`config.mk`:
```
export PLATFORM = ihp-sg13g2
export DESIGN_NAME = mem_arbiter_flat
export DESIGN_NICKNAME = d
export VERILOG_FILES = /design/src/rtl/mem_arbiter_if.sv /design/src/rtl/mem_arbiter.sv /design/src/flat_wrapper.sv
export SDC_FILE = /design/constraint.sdc
export NUM_CORES = 1
export LEC_CHECK = 0
export BUFFER_PORTS_ARGS = -buffer_cell sg13g2_buf_4
export CAP_MARGIN = 20
export CELL_PAD_IN_SITES_DETAIL_PLACEMENT = 1
export CELL_PAD_IN_SITES_GLOBAL_PLACEMENT = 1
export CORE_MARGIN = 17
export CORE_UTILIZATION = 35
export CTS_CLUSTER_DIAMETER = 30
export DETAILED_ROUTE_END_ITERATION = 8
export HOLD_SLACK_MARGIN = 0.02
export PLACE_DENSITY_LB_ADDON = 0.05
export SLEW_MARGIN = 20
export SYNTH_ARGS = -nofsm -noshare
export SYNTH_HDL_FRONTEND = slang
export SYNTH_SLANG_ARGS = --single-unit
```
`constraint.sdc`:
```
create_clock -name clk -period 2.2 [get_ports clk]
set_clock_uncertainty 0.15 [all_clocks]
set_input_delay 0 -clock clk [delete_from_list [all_inputs] [get_ports clk]]
set_output_delay 0 -clock clk [all_outputs]
set_load 0.05 [all_outputs]
```
`src/rtl/mem_arbiter_if.sv`:
```
// mem_arbiter_if: fetch, data and shared memory port signals of the arbiter
// slave is the arbiter's view, master is the surrounding core/memory view
interface mem_arbiter_if;
   logic        imem_req;
   logic [31:0] imem_addr;
   logic        imem_gnt;
   logic        imem_rvalid;
   logic [31:0] imem_rdata;
   logic        dmem_req;
   logic        dmem_we;
   logic [3:0]  dmem_be;
   logic [31:0] dmem_addr;
   logic [31:0] dmem_wdata;
   logic        dmem_gnt;
   logic        dmem_rvalid;
   logic [31:0] dmem_rdata;
   logic        mem_req;
   logic        mem_we;
   logic [3:0]  mem_be;
   logic [31:0] mem_addr;
   logic [31:0] mem_wdata;
   logic        mem_gnt;
   logic        mem_rvalid;
   logic [31:0] mem_rdata;
   logic        err;

   modport slave (
      input  imem_req, imem_addr, dmem_req, dmem_we, dmem_be, dmem_addr, dmem_wdata,
      input  mem_gnt, mem_rvalid, mem_rdata,
      output imem_gnt, imem_rvalid, imem_rdata, dmem_gnt, dmem_rvalid, dmem_rdata,
      output mem_req, mem_we, mem_be, mem_addr, mem_wdata, err
   );

   modport master (
      output imem_req, imem_addr, dmem_req, dmem_we, dmem_be, dmem_addr, dmem_wdata,
      output mem_gnt, mem_rvalid, mem_rdata,
      input  imem_gnt, imem_rvalid, imem_rdata, dmem_gnt, dmem_rvalid, dmem_rdata,
      input  mem_req, mem_we, mem_be, mem_addr, mem_wdata, err
   );
endinterface

```
`src/rtl/mem_arbiter.sv`:
```
// mem_arbiter: shares one memory port between fetch and data masters,
// one outstanding transaction, data priority with a fetch starvation limit
module mem_arbiter #(
   parameter int unsigned STARVE_LIMIT = 3
) (
   input  logic          clk,
   input  logic          resetn,
   mem_arbiter_if.slave  bus
);
   typedef enum logic [1:0] {IDLE, REQ, WAIT} state_t;

   localparam logic [3:0] LIMIT = 4'(STARVE_LIMIT);

   state_t     state;
   logic       owner_i;
   logic [3:0] starve_cnt;
   logic       pick_i;

   assign pick_i = bus.imem_req && (!bus.dmem_req || starve_cnt == LIMIT);

   assign bus.imem_gnt    = state == REQ && owner_i && bus.mem_gnt;
   assign bus.dmem_gnt    = state == REQ && !owner_i && bus.mem_gnt;
   assign bus.imem_rvalid = state == WAIT && owner_i && bus.mem_rvalid;
   assign bus.dmem_rvalid = state == WAIT && !owner_i && bus.mem_rvalid;
   assign bus.imem_rdata  = bus.mem_rdata;
   assign bus.dmem_rdata  = bus.mem_rdata;

   always_ff @(posedge clk or negedge resetn) begin
      if (!resetn) begin
         state         <= IDLE;
         owner_i       <= 1'b0;
         starve_cnt    <= '0;
         bus.err       <= 1'b0;
         bus.mem_req   <= 1'b0;
         bus.mem_we    <= 1'b0;
         bus.mem_be    <= '0;
         bus.mem_addr  <= '0;
         bus.mem_wdata <= '0;
      end else begin
         if (bus.mem_rvalid && state != WAIT) bus.err <= 1'b1;
         case (state)
            IDLE: if (bus.imem_req || bus.dmem_req) begin
               state         <= REQ;
               owner_i       <= pick_i;
               bus.mem_req   <= 1'b1;
               bus.mem_we    <= pick_i ? 1'b0 : bus.dmem_we;
               bus.mem_be    <= pick_i ? 4'b1111 : bus.dmem_be;
               bus.mem_addr  <= pick_i ? bus.imem_addr : bus.dmem_addr;
               bus.mem_wdata <= pick_i ? 32'h0 : bus.dmem_wdata;
            end
            // starve_cnt never exceeds LIMIT, so the compare doubles as saturation
            REQ: if (bus.mem_gnt) begin
               state       <= WAIT;
               bus.mem_req <= 1'b0;
               if (owner_i) starve_cnt <= '0;
               else if (bus.imem_req && starve_cnt != LIMIT) starve_cnt <= starve_cnt + 4'd1;
            end
            WAIT: if (bus.mem_rvalid) state <= IDLE;
            default: state <= IDLE;
         endcase
      end
   end
endmodule

```
`src/flat_wrapper.sv`:
```
// flat-port wrapper written by rule: the top's interface ports become plain ports
module mem_arbiter_flat 
#(
   parameter int unsigned STARVE_LIMIT = 3
)
  (clk, resetn, bus_imem_req, bus_imem_addr, bus_dmem_req, bus_dmem_we, bus_dmem_be, bus_dmem_addr, bus_dmem_wdata, bus_mem_gnt, bus_mem_rvalid, bus_mem_rdata, bus_imem_gnt, bus_imem_rvalid, bus_imem_rdata, bus_dmem_gnt, bus_dmem_rvalid, bus_dmem_rdata, bus_mem_req, bus_mem_we, bus_mem_be, bus_mem_addr, bus_mem_wdata, bus_err);
  mem_arbiter_if bus_i ();
  input  logic clk;
  input  logic resetn;
  input wire logic [$bits(bus_i.imem_req)-1:0] bus_imem_req;
  input wire logic [$bits(bus_i.imem_addr)-1:0] bus_imem_addr;
  input wire logic [$bits(bus_i.dmem_req)-1:0] bus_dmem_req;
  input wire logic [$bits(bus_i.dmem_we)-1:0] bus_dmem_we;
  input wire logic [$bits(bus_i.dmem_be)-1:0] bus_dmem_be;
  input wire logic [$bits(bus_i.dmem_addr)-1:0] bus_dmem_addr;
  input wire logic [$bits(bus_i.dmem_wdata)-1:0] bus_dmem_wdata;
  input wire logic [$bits(bus_i.mem_gnt)-1:0] bus_mem_gnt;
  input wire logic [$bits(bus_i.mem_rvalid)-1:0] bus_mem_rvalid;
  input wire logic [$bits(bus_i.mem_rdata)-1:0] bus_mem_rdata;
  output wire logic [$bits(bus_i.imem_gnt)-1:0] bus_imem_gnt;
  output wire logic [$bits(bus_i.imem_rvalid)-1:0] bus_imem_rvalid;
  output wire logic [$bits(bus_i.imem_rdata)-1:0] bus_imem_rdata;
  output wire logic [$bits(bus_i.dmem_gnt)-1:0] bus_dmem_gnt;
  output wire logic [$bits(bus_i.dmem_rvalid)-1:0] bus_dmem_rvalid;
  output wire logic [$bits(bus_i.dmem_rdata)-1:0] bus_dmem_rdata;
  output wire logic [$bits(bus_i.mem_req)-1:0] bus_mem_req;
  output wire logic [$bits(bus_i.mem_we)-1:0] bus_mem_we;
  output wire logic [$bits(bus_i.mem_be)-1:0] bus_mem_be;
  output wire logic [$bits(bus_i.mem_addr)-1:0] bus_mem_addr;
  output wire logic [$bits(bus_i.mem_wdata)-1:0] bus_mem_wdata;
  output wire logic [$bits(bus_i.err)-1:0] bus_err;
  assign bus_i.imem_req = bus_imem_req;
  assign bus_i.imem_addr = bus_imem_addr;
  assign bus_i.dmem_req = bus_dmem_req;
  assign bus_i.dmem_we = bus_dmem_we;
  assign bus_i.dmem_be = bus_dmem_be;
  assign bus_i.dmem_addr = bus_dmem_addr;
  assign bus_i.dmem_wdata = bus_dmem_wdata;
  assign bus_i.mem_gnt = bus_mem_gnt;
  assign bus_i.mem_rvalid = bus_mem_rvalid;
  assign bus_i.mem_rdata = bus_mem_rdata;
  assign bus_imem_gnt = bus_i.imem_gnt;
  assign bus_imem_rvalid = bus_i.imem_rvalid;
  assign bus_imem_rdata = bus_i.imem_rdata;
  assign bus_dmem_gnt = bus_i.dmem_gnt;
  assign bus_dmem_rvalid = bus_i.dmem_rvalid;
  assign bus_dmem_rdata = bus_i.dmem_rdata;
  assign bus_mem_req = bus_i.mem_req;
  assign bus_mem_we = bus_i.mem_we;
  assign bus_mem_be = bus_i.mem_be;
  assign bus_mem_addr = bus_i.mem_addr;
  assign bus_mem_wdata = bus_i.mem_wdata;
  assign bus_err = bus_i.err;
  mem_arbiter #(.STARVE_LIMIT(STARVE_LIMIT)) u_core (.clk(clk), .resetn(resetn), .bus(bus_i));
endmodule
```
# After elaboration in Yosys (flattened, before gate mapping)
# Cells that the tools add are included.
# word_totals
ff_bits	78
latch_bits	0
mem_bits_rw	0
romBits	0
input_bits	139
output_inout_bits	139
word_cells	53
mem_count	0
# op_classes
addsub	1
mul	0
div	0
order_cmp	0
n_eq_ne	8
shifts	0
n_mux	13
bitwise_logic	0
n_reduce_logical	22
# ops
operator	count
$mux W32	2
$mux W4	3
$logic_and A1 B1 Y1	11
$reduce_and A3 Y1	3
$mux W2	3
$ne A2 B2 Y1 const B	3
$pmux W2 S3	1
$add A4 B1 Y4 const B	1
$eq A4 B2 Y1 const B	1
$ne A4 B2 Y1 const B	1
$reduce_bool A2 Y1	2
$mux W1	3
$eq A2 B1 Y1 const B	1
$eq A2 B2 Y1 const B	1
$logic_not A1 Y1	2
$logic_not A2 Y1	1
$logic_or A1 B1 Y1	2
$ne A2 B1 Y1 const B	1
$pmux W1 S2	1
$reduce_and A2 Y1	1

# Logic depth before layout (Yosys ltp)
# Gate-level depths: netlist (run 1).
# logic_depth
ltp_word	4
depth_mapped	7
mapped_depth_nobuf	4

# Least setup slack after synthesis (run 1)
# Ideal clock, no wire load.
# synth_path
path_kind	register to register
from	reg u_core.state[1]
to	reg u_core.starve_cnt[2]
setup_ps	130
arrival_time_ps	1025
required_time_ps	1920
setup_slack_ps	895
stages_incl_launch_ff	6
path_buffers	1
synth_period_minus_slack_ps	1305
cell_sequence	dfrbpq_1 > nand3b_1 > buf_1 > nor2_1 > nand3_1 > o21ai_1
# synth_between
elab_chain_cells	2
# synth_lines
element	line	text
from (decl)	mem_arbiter.sv:14	state_t state;
from (signal assigned)	mem_arbiter.sv:30	state <= IDLE;
from (signal assigned)	mem_arbiter.sv:43	state <= REQ;
from (signal assigned)	mem_arbiter.sv:53	state <= WAIT;
$eq A2 B1 Y1	mem_arbiter.sv:41	case (state)
$reduce_and A3 Y1 (no line)	n/a	
to (signal assigned)	mem_arbiter.sv:56	else if (bus.imem_req && starve_cnt != LIMIT) starve_cnt <= starve_cnt + 4'd1;
to (decl)	mem_arbiter.sv:16	logic [3:0] starve_cnt;
# No other way between the ends.
# A chain may end at the register's enable or synchronous reset.

# Final worst setup path (run 1)
# layout_path
from	reg u_core.starve_cnt[0]
to	reg, netlist name u_core.bus.mem_addr[6]
# layout_between
elab_chain_cells	4
# layout_lines
element	line	text
$eq A4 B2 Y1	mem_arbiter.sv:19	assign pick_i = bus.imem_req && (!bus.dmem_req || starve_cnt == LIMIT);
$logic_or A1 B1 Y1	mem_arbiter.sv:19	
$logic_and A1 B1 Y1	mem_arbiter.sv:19	
$mux W32	mem_arbiter.sv:48	bus.mem_addr <= pick_i ? bus.imem_addr : bus.dmem_addr;
# No other way between the ends.

==> results of run 1 <==
==> area by class of cell <==
cell class	instances	area, um2	share of cell area [%]
Sequential cell	78	3820	30.2
Clock buffer	17	749	5.93
Timing Repair Buffer	378	5350	42.3
Multi-Input combinational cell	280	2490	19.7
Inverter	41	223	1.76
Clock inverter	2	10.9	0.0861
==> state kept, by name, indices dropped and copies added (netlist names) <==
name and flops:
u_core.bus.mem_we 1, u_core.bus.err 1, u_core.bus.mem_req 1, u_core.bus.mem_addr 32, u_core.starve_cnt 4, u_core.state 2
u_core.bus.mem_be 4, u_core.owner_i 1, u_core.bus.mem_wdata 32
==> cells by family after synthesis <==
family	synth area share (%)
simple gates	14.4
compound gates	19.3
flops	51.7
buf+inv	14.6
==> synth_stat cells <==
cell	n
nand2_1	70
dfrbpq_1	78
inv_1	41
buf_4	1
nand3b_1	1
nor3_1	2
a21oi_2	1
buf_1	76
buf_2	14
and2_1	33
nand3_1	3
a21o_1	2
nor2_1	10
or2_1	1
nand2b_1	3
and3_1	3
nor2b_1	2
buf_8	7
a22oi_1	37
a21oi_1	34
o21ai_1	75
nand4_1	1
nor2_2	2
==> metal layers <==
metal   wire, um  track usage [%]  vias to the layer above
Metal1         -                -                     2233
Metal2     14100             25.7                     2081
Metal3     10500             15.0                       50
Metal4       475            0.196                        0
Metal5         0                0                        -
==> through the flow <==
step	hold WS, ns	area, um2	utilization [%]
2_1_floorplan	-0.0686	7400	-
3_3_place_gp	-0.150	9600	47.3
3_5_place_dp	-0.150	9600	47.3
4_1_cts	-0.149	12500	61.7
5_1_grt	0.0839	12600	62.4
6_report	0.0500	12600	62.4
==> critical path: cells and delay by family (launching register included) <==
family,cells,cell delay (ns)
buf+inv,3,0.79
simple gates,1,0.13
compound gates,3,0.59
flops,1,0.25
==> power by group through the flow <==
| stage | clock network (mW) | logic [mW] | registers [mW] |
|---|---|---|---|
| final | 1.56 | 3.60 | 3.03 |
| after global routing | 1.65 | 3.84 | 3.08 |
| after CTS | 1.58 | 3.53 | 3.03 |
| after detailed placement | 0 | 2.91 | 3.03 |
| after global placement | 0 | 2.84 | 3.02 |
| after floorplan | 0 | 1.02 | 3.89 |
==> worst paths after layout <==
path / to / from
max in group asynchronous: u_core.bus.mem_addr[22] / resetn
worst max-delay path: u_core.bus.mem_addr[6] / u_core.starve_cnt[0]
worst min register to register: u_core.bus.mem_wdata[10] / u_core.bus.mem_wdata[10]
worst min-delay path: u_core.bus.mem_wdata[29] / bus_dmem_req
min in group asynchronous: u_core.bus.mem_wdata[22] / resetn
worst max register to register: u_core.bus.mem_addr[6] / u_core.starve_cnt[0]
==> what timing repair did <==
action / 4_1_cts / 5_1_grt
hold endpoints to repair: 157 / 16
hold buffers: 132 / 8
setup endpoints to repair: 0 / 0
==> results.ini, run 1 <==
[power_and_ir_drop]
clockPowerShare_pct=19.0
p_seq_share_pct=37.0
power_density_nw_per_um2=647
power.static_leakage_nw=536
power_switching_mw=2.80
vdd_ir_drop_max_mv=5.97
comb_power_share_pct=44.0
sw_frac_of_total_pct=34.2
p_int_mw=5.39
power.total_mw=8.18

[placement]
gp_congestion=0.539
place_ws_ns=0.580
dp.cells=637
portBuffers=181
hpwl_um=16700

[synthesis]
synthCells=497
synth_cell_types=23
yosys-top-cells-area=dfrbpq_1 52%, o21ai_1 9.2%, buf_1 7.5%, nand2_1 6.9%, a22oi_1 5.4%
synth-seq-cells=78
ys_seq_area_share_pct=51.7
syn-num-nets=636
post-synth-top-area-cell=dfrbpq_1
netlist.area_leader.share_pct=51.7
synth.avg_cell_area_um2=14.9
netlist_area_um2=7400
yosys_warnings=1

[clock_tree]
cts_setup_buffers=0
clkSlewWorstSetupHoldPaths_ns=0.03
cts_max_level=4
cts_sinks=78
cts_tree=done
insertion_delay_ns=0.29
cts_resized=0
cts_buffers=17
root_buffer=buf_8
clk_path_buf_depth=2

[global_routing]
grt_usage_pct=9.93
grt_pass1_wl_um=35800
antenna_found_initial=0
overflow=0
grt_pass1_vias=4836
grt_max_degree=17

[timing]
final.setup.tns_ns=0
period_minus_slack_ns=2.02
report.final.slew_viol_count=0
setup_violations=0
finalHoldViolations=0
drv_fanout=1
period_share_pct=91.9
max_freq_mhz=495
worst_slack_ns=0.178
slew_headroom_pct=81.6
timing_worst_slew_pin_value_ns=0.461
rsz0062_at_grt=no

[floorplan]
num_rows=37
die_w_um=179
ios=278
initial_core_util_pct=36.5
die_area_um2=32200
num_tap_cells=0
core_area_um2=20300
die_h_um=179

[drt]
first_pass_iters=4
drt-initial-drc-count=184
num_vias=4364
wl_um=25100
via_per_inst=5.48
ant_nets=0
drcViolationCount=0
wl_per_cell_um=31.5

[worst_setup_path]
critPathSlowestCell=o21ai_1
crit_type=reg -> reg
cp_cell_sequence=nand2_1 -> o21ai_1 -> buf_2 -> buf_4 -> a21oi_1 -> a22oi_1 -> dlygate4sd3_1
critical_path.max_fanout=8
crit_arrival_ns=2.05
worstSetupStartpointType=register
required_ns=2.23
max_stage_delay_ns=0.41
rr_worst_depth=7
crit_path_end_kind=register
r2r_setup_slack_ns=0.18

[outcome]
run_status=finished, violations left
violations=max-fanout violations

[final_layout]
final_common_cell=buf_4
drive_above_1_share_pct=26.1
final_cells=796
nets=935
final_cell_mix=182 x buf_4, 140 x dlygate4sd3_1, 78 x dfrbpq_1, 75 x o21ai_1, 70 x nand2_1
n_antenna_cell=0
synthToLayoutAreaGrowth_pct=70.9
nFillCells=1265

[job]
max_cap_viol_count=0

[hold_path]
min_path_cells=5
min_path_type=in -> reg

(Power assumes the default switching activity.)
==> run 2, diff against run 1 <==
- HOLD_SLACK_MARGIN: 0.02 -> 0.12
==> run 2 against run 1 <==
The flow still finishes with violations (max-fanout violations). Die area unchanged. Sequential power is essentially flat. Power up 3.4%. Final area increased by 8.0%. Clock power hardly changed. Hold slack gained 0.091 ns. Combinational power grew 6.4%. Routed wire length rose by 16%. Critical path depth is 1 lower. Highest routed layer unchanged.
==> results.ini, run 2 (same netlist as run 1, synthesis figures left out) <==
[drt]
wl_um=29200
drcViolationCount=0
via_per_inst=5.65
drt-initial-drc-count=268
wl_per_cell_um=34.0
ant_nets=0
num_vias=4851
first_pass_iters=4

[timing]
report.final.slew_viol_count=0
timing.hold.ws_ns=0.141
finalHoldViolations=0
max_freq_mhz=476
period_share_pct=95.4
timing_worst_slew_pin_value_ns=0.521
final.setup.tns_ns=0
period_minus_slack_ns=2.10
rsz0062_at_grt=no
worst_slack_ns=0.101
slew_headroom_pct=79.2
setup_violations=0
drv_fanout=1

[worst_setup_path]
critical_path.max_fanout=8
required_ns=2.22
crit_path_end_kind=register
worstSetupStartpointType=register
crit_arrival_ns=2.12
crit_type=reg -> reg

[clock_tree]
root_buffer=buf_8
clk_path_buf_depth=2
cts_sinks=78
cts_tree=done
insertion_delay_ns=0.29
cts_setup_buffers=0
cts_resized=0
holdBufCountCts=133
clkSlewWorstSetupHoldPaths_ns=0.03
cts_buffers=17
cts_max_level=4

[floorplan]
num_tap_cells=0
initial_core_util_pct=36.5
core_area_um2=20300
num_rows=37
die_h_um=179
die_w_um=179
ios=278
die_area_um2=32200

[hold_path]
min_path_type=in -> reg

[placement]
hpwl_um=16700
dp.cells=637
portBuffers=181
place_ws_ns=0.580
gp_congestion=0.539

[global_routing]
antenna_found_initial=0
grt_usage_pct=9.73
grt_max_degree=17
grt_pass1_wl_um=35000
grt_pass1_vias=4856
overflow=0

[final_layout]
synthToLayoutAreaGrowth_pct=84.6
nets=997
largest_registers=u_core.bus.mem_addr (32), u_core.bus.mem_wdata (32)
drive_above_1_share_pct=24.2
final_common_cell=dlygate4sd3_1
final_cells=858
final_cell_mix=202 x dlygate4sd3_1, 182 x buf_4, 78 x dfrbpq_1, 75 x o21ai_1, 70 x nand2_1
postLayoutCoreUtil_pct=67.4
n_antenna_cell=0

[outcome]
violations=max-fanout violations
run_status=finished, violations left

[power_and_ir_drop]
power_density_nw_per_um2=620
power.static_leakage_nw=484
vdd_ir_drop_max_mv=6.94

[job]
max_cap_viol_count=0

-- run 2: cell types whose count changed in the layout (fill, tap and decap cells not counted), sizes merged --
cell         previous run  this run
dlygate4sd3           140       202
-- run 2: layer usage --
layer / global-route usage (%) / up-vias / wire length [um]
Metal1: - / 2356 / -
Metal4: 0.126 / 0 / 577
Metal2: 25.1 / 2401 / 16800
Metal5: 0 / - / 0
Metal3: 14.8 / 94 / 11800
-- run 2: where the power goes --
group          internal (mW)  switching, mW
clock                   1.09          0.489
sequential              2.77          0.280
combinational           1.64           2.19
-- run 2: path summary, 6_finish.rpt --
check | startpoint | end | slack, ns | depth (start not counted)
hold / removal | bus_dmem_wdata[14] | u_core.bus.mem_wdata[14] | 0.14 | 4
max in group asynchronous | resetn | u_core.bus.mem_addr[31] | 1.11 | 5
hold reg to reg | u_core.bus.mem_wdata[1] | u_core.bus.mem_wdata[1] | 0.14 | 2
min in group asynchronous | resetn | u_core.bus.mem_wdata[20] | 0.29 | 3
setup / recovery | u_core.state[0] | u_core.bus.mem_wdata[15] | 0.10 | 6
setup reg to reg | u_core.state[0] | u_core.bus.mem_wdata[15] | 0.10 | 6
-- run 2: metrics by stage --
| stage | area [um2] | power [mW] |
|---|---|---|
| after detailed placement | 9600 | 5.94 |
| after CTS | 12500 | 7.95 |
| final | 13700 | 8.46 |
| after floorplan | 7400 | 4.92 |
| after global placement | 9600 | 5.87 |
| after global routing | 13700 | 8.81 |
-- run 2: cell type report --
cell class,count,area (um2)
Fill cell,1241,6620
Timing Repair Buffer,440,6360
Sequential cell,78,3820
Multi-Input combinational cell,280,2490
Clock buffer,17,749
Inverter,41,223
Clock inverter,2,10.9
-- run 2: critical path, stage by stage (launching register included) --
cell           delay [ns]
dfrbpq_1             0.21
nor2_2               0.08
nor2b_1              0.45
nand2_1              0.16
dlygate4sd3_1        0.43
o21ai_1              0.10
dlygate4sd3_1        0.40
==> run 3, diff against run 2 <==
- ABC_AREA: not set -> 1
==> run 3 against run 2 <==
The run still ends with max-fanout violations unresolved. First-iteration DRC count shrank 31%. Synthesized cell count grew 12%. Clock-buffer cell count is the same. Sequential share of layout area is essentially flat. Critical path depth grew 6. Maximum frequency grew 3.5%. Die area grew 2.1%. Final area shrank 0.17%. Synthesized area grew 2.6%. Critical endpoint is now u_core.bus.mem_addr[6]. Sequential power grew 2%. Routed wire length shrank 12%. Power shrank 3.4%.
==> results.ini, run 3 <==
[synthesis]
synth_cell_types=21
ys_seq_area_share_pct=50.4
synth_most_common_cell=inv_1
synthCells=556
yosys_warnings=1
post-synth-top-area-cell=dfrbpq_1
syn-num-nets=695
synth-seq-cells=78
netlist.area_leader.share_pct=50.4
synth_ff_type=dfrbpq_1
yosys-top-cells-area=dfrbpq_1 50%, nand3_1 12%, nand2_1 9.9%, inv_1 7.7%, buf_1 6.6%
synth.avg_cell_area_um2=13.6
synth_top_cells_by_count=108 x inv_1, 103 x nand2_1, 101 x nand3_1, 78 x dfrbpq_1, 69 x buf_1
netlist_area_um2=7590

[clock_tree]
clk_path_buf_depth=2
clkSlewWorstSetupHoldPaths_ns=0.03
cts_sinks=78
root_buffer=buf_8
cts_tree=done
insertion_delay_ns=0.29
cts_max_level=4
cts_buffers=17

[job]
max_cap_viol_count=0

[worst_setup_path]
critPathTopFamily=buffers and inverters
worstSetupStartpointType=register
crit_type=reg -> reg
critPathMostFrequentCell=nand2_2
max_stage_delay_ns=0.40
crit_arrival_ns=2.05
path_buf_inv=5
critical_path.max_fanout=6
critPathSlowestCell=dlygate4sd3_1
required_ns=2.22
crit_path_end_kind=register
cp_cell_sequence=nand2_2 -> inv_2 -> nand2_2 -> nand2_2 -> nand2_2 -> buf_2 -> buf_1 -> nand2_1 -> dlygate4sd3_1 -> nand3_1 -> dlygate4sd3_1 -> nand2_1

[drt]
metal4_length_um=582
wl_per_cell_um=28.4
drt-initial-drc-count=186
drcViolationCount=0
route.metal3.wl_um=10700
first_pass_iters=6
ant_nets=0
num_vias=4683
routed.top_layer=Metal5
wl_um=25800
metal2Wirelength_um=14500
via_per_inst=5.15

[global_routing]
antenna_found_initial=0
grt_usage_pct=9.56
overflow=0
grt_pass1_wl_um=35700
grt_pass1_vias=4919
grt_max_degree=17

[power_and_ir_drop]
vdd_ir_drop_max_mv=8.08
power.total_mw=8.17
power.static_leakage_nw=520
power_density_nw_per_um2=599

[floorplan]
die_h_um=181
num_rows=38
initial_core_util_pct=36.0
num_tap_cells=0
core_area_um2=21100
ios=278
die_area_um2=32800
die_w_um=181

[timing]
drv_fanout=1
setup_violations=0
report.final.slew_viol_count=0
slew_headroom_pct=81.3
period_minus_slack_ns=2.03
final.setup.tns_ns=0
timing.hold.ws_ns=0.132
period_share_pct=92.2
rsz0062_at_grt=no
max_freq_mhz=493
timing_worst_slew_pin_value_ns=0.470
finalHoldViolations=0

[final_layout]
synthToLayoutAreaGrowth_pct=79.7
final_cell_mix=188 x dlygate4sd3_1, 181 x buf_4, 110 x inv_1, 103 x nand2_1, 101 x nand3_1
final_cell_area_um2=13600
nFillCells=1363
final_cells=909
final_common_cell=dlygate4sd3_1
largest_registers=u_core.bus.mem_addr (32), u_core.bus.mem_wdata (32)
drive_above_1_share_pct=23.3
n_antenna_cell=0
nets=1048

[placement]
dp.cells=699
portBuffers=181
dpl-instance-area_um2=9770
hpwl_um=16600
gp_congestion=0.561

[hold_path]
min_path_type=in -> reg

[outcome]
violations=max-fanout violations
run_status=finished, violations left

==> run 3: final cells by class <==
cell class,count,area (um2),area share [%]
Clock buffer,17,749,5.50
Sequential cell,78,3820,28.0
Multi-Input combinational cell,273,2300,16.9
Inverter,111,617,4.52
Clock inverter,2,10.9,0.0799
Timing Repair Buffer,428,6140,45.0
==> run 3: logic make-up after synthesis <==
| family | synth area share (%) |
|---|---|
| and+or+nand+nor | 24.6 |
| buffers and inverters | 19.3 |
| DFF | 50.4 |
| AOI/OAI and AO/OA | 5.52 |
| xor gates and xnor gates | 0.191 |
==> run 3: tightest hold or removal path: cells and delay by family <==
kind	cells	cell delay [ns]
compound gates	1	0.05
simple gates	1	0.04
buf+inv	2	0.44
==> run 3: metrics by stage <==
stage	worst slack (ns)	utilization [%]
3_5_place_dp	0.694	46.3
3_3_place_gp	0.787	46.3
6_report	0.172	64.6
2_1_floorplan	0.853	-
4_1_cts	0.0440	61.1
5_1_grt	0.0561	64.6
==> run 3: metal layers <==
layer,GRT usage (%),up-vias
Metal1,-,2422
Metal4,0.573,2
Metal5,0,-
Metal3,13.5,95
Metal2,25.8,2164
==> run 3: worst paths after layout <==
path                                         start                  endpoint  slack (ns)  cells after the start
setup / recovery              u_core.starve_cnt[0]    u_core.bus.mem_addr[6]        0.17                     12
hold / removal                  bus_dmem_wdata[15]  u_core.bus.mem_wdata[15]        0.13                      4
setup reg to reg              u_core.starve_cnt[0]    u_core.bus.mem_addr[6]        0.17                     12
hold reg to reg            u_core.bus.mem_addr[21]   u_core.bus.mem_addr[21]        0.15                      2
max in group asynchronous                   resetn   u_core.bus.mem_addr[18]        1.06                      5
min in group asynchronous                   resetn      u_core.starve_cnt[0]        0.16                      2
==> run 3: where the power goes <==
group	internal, mW	switching [mW]	total, mW
clock	1.09	0.463	1.55
sequential	2.82	0.274	3.10
combinational	1.46	2.07	3.53
==> run 3: what timing repair did <==
action,4_1_cts,5_1_grt
endpoints found under the setup margin,0,2
setup buffers,0,3
hold buffers,144,44
gates resized for setup,0,3
endpoints found under the hold margin,161,82
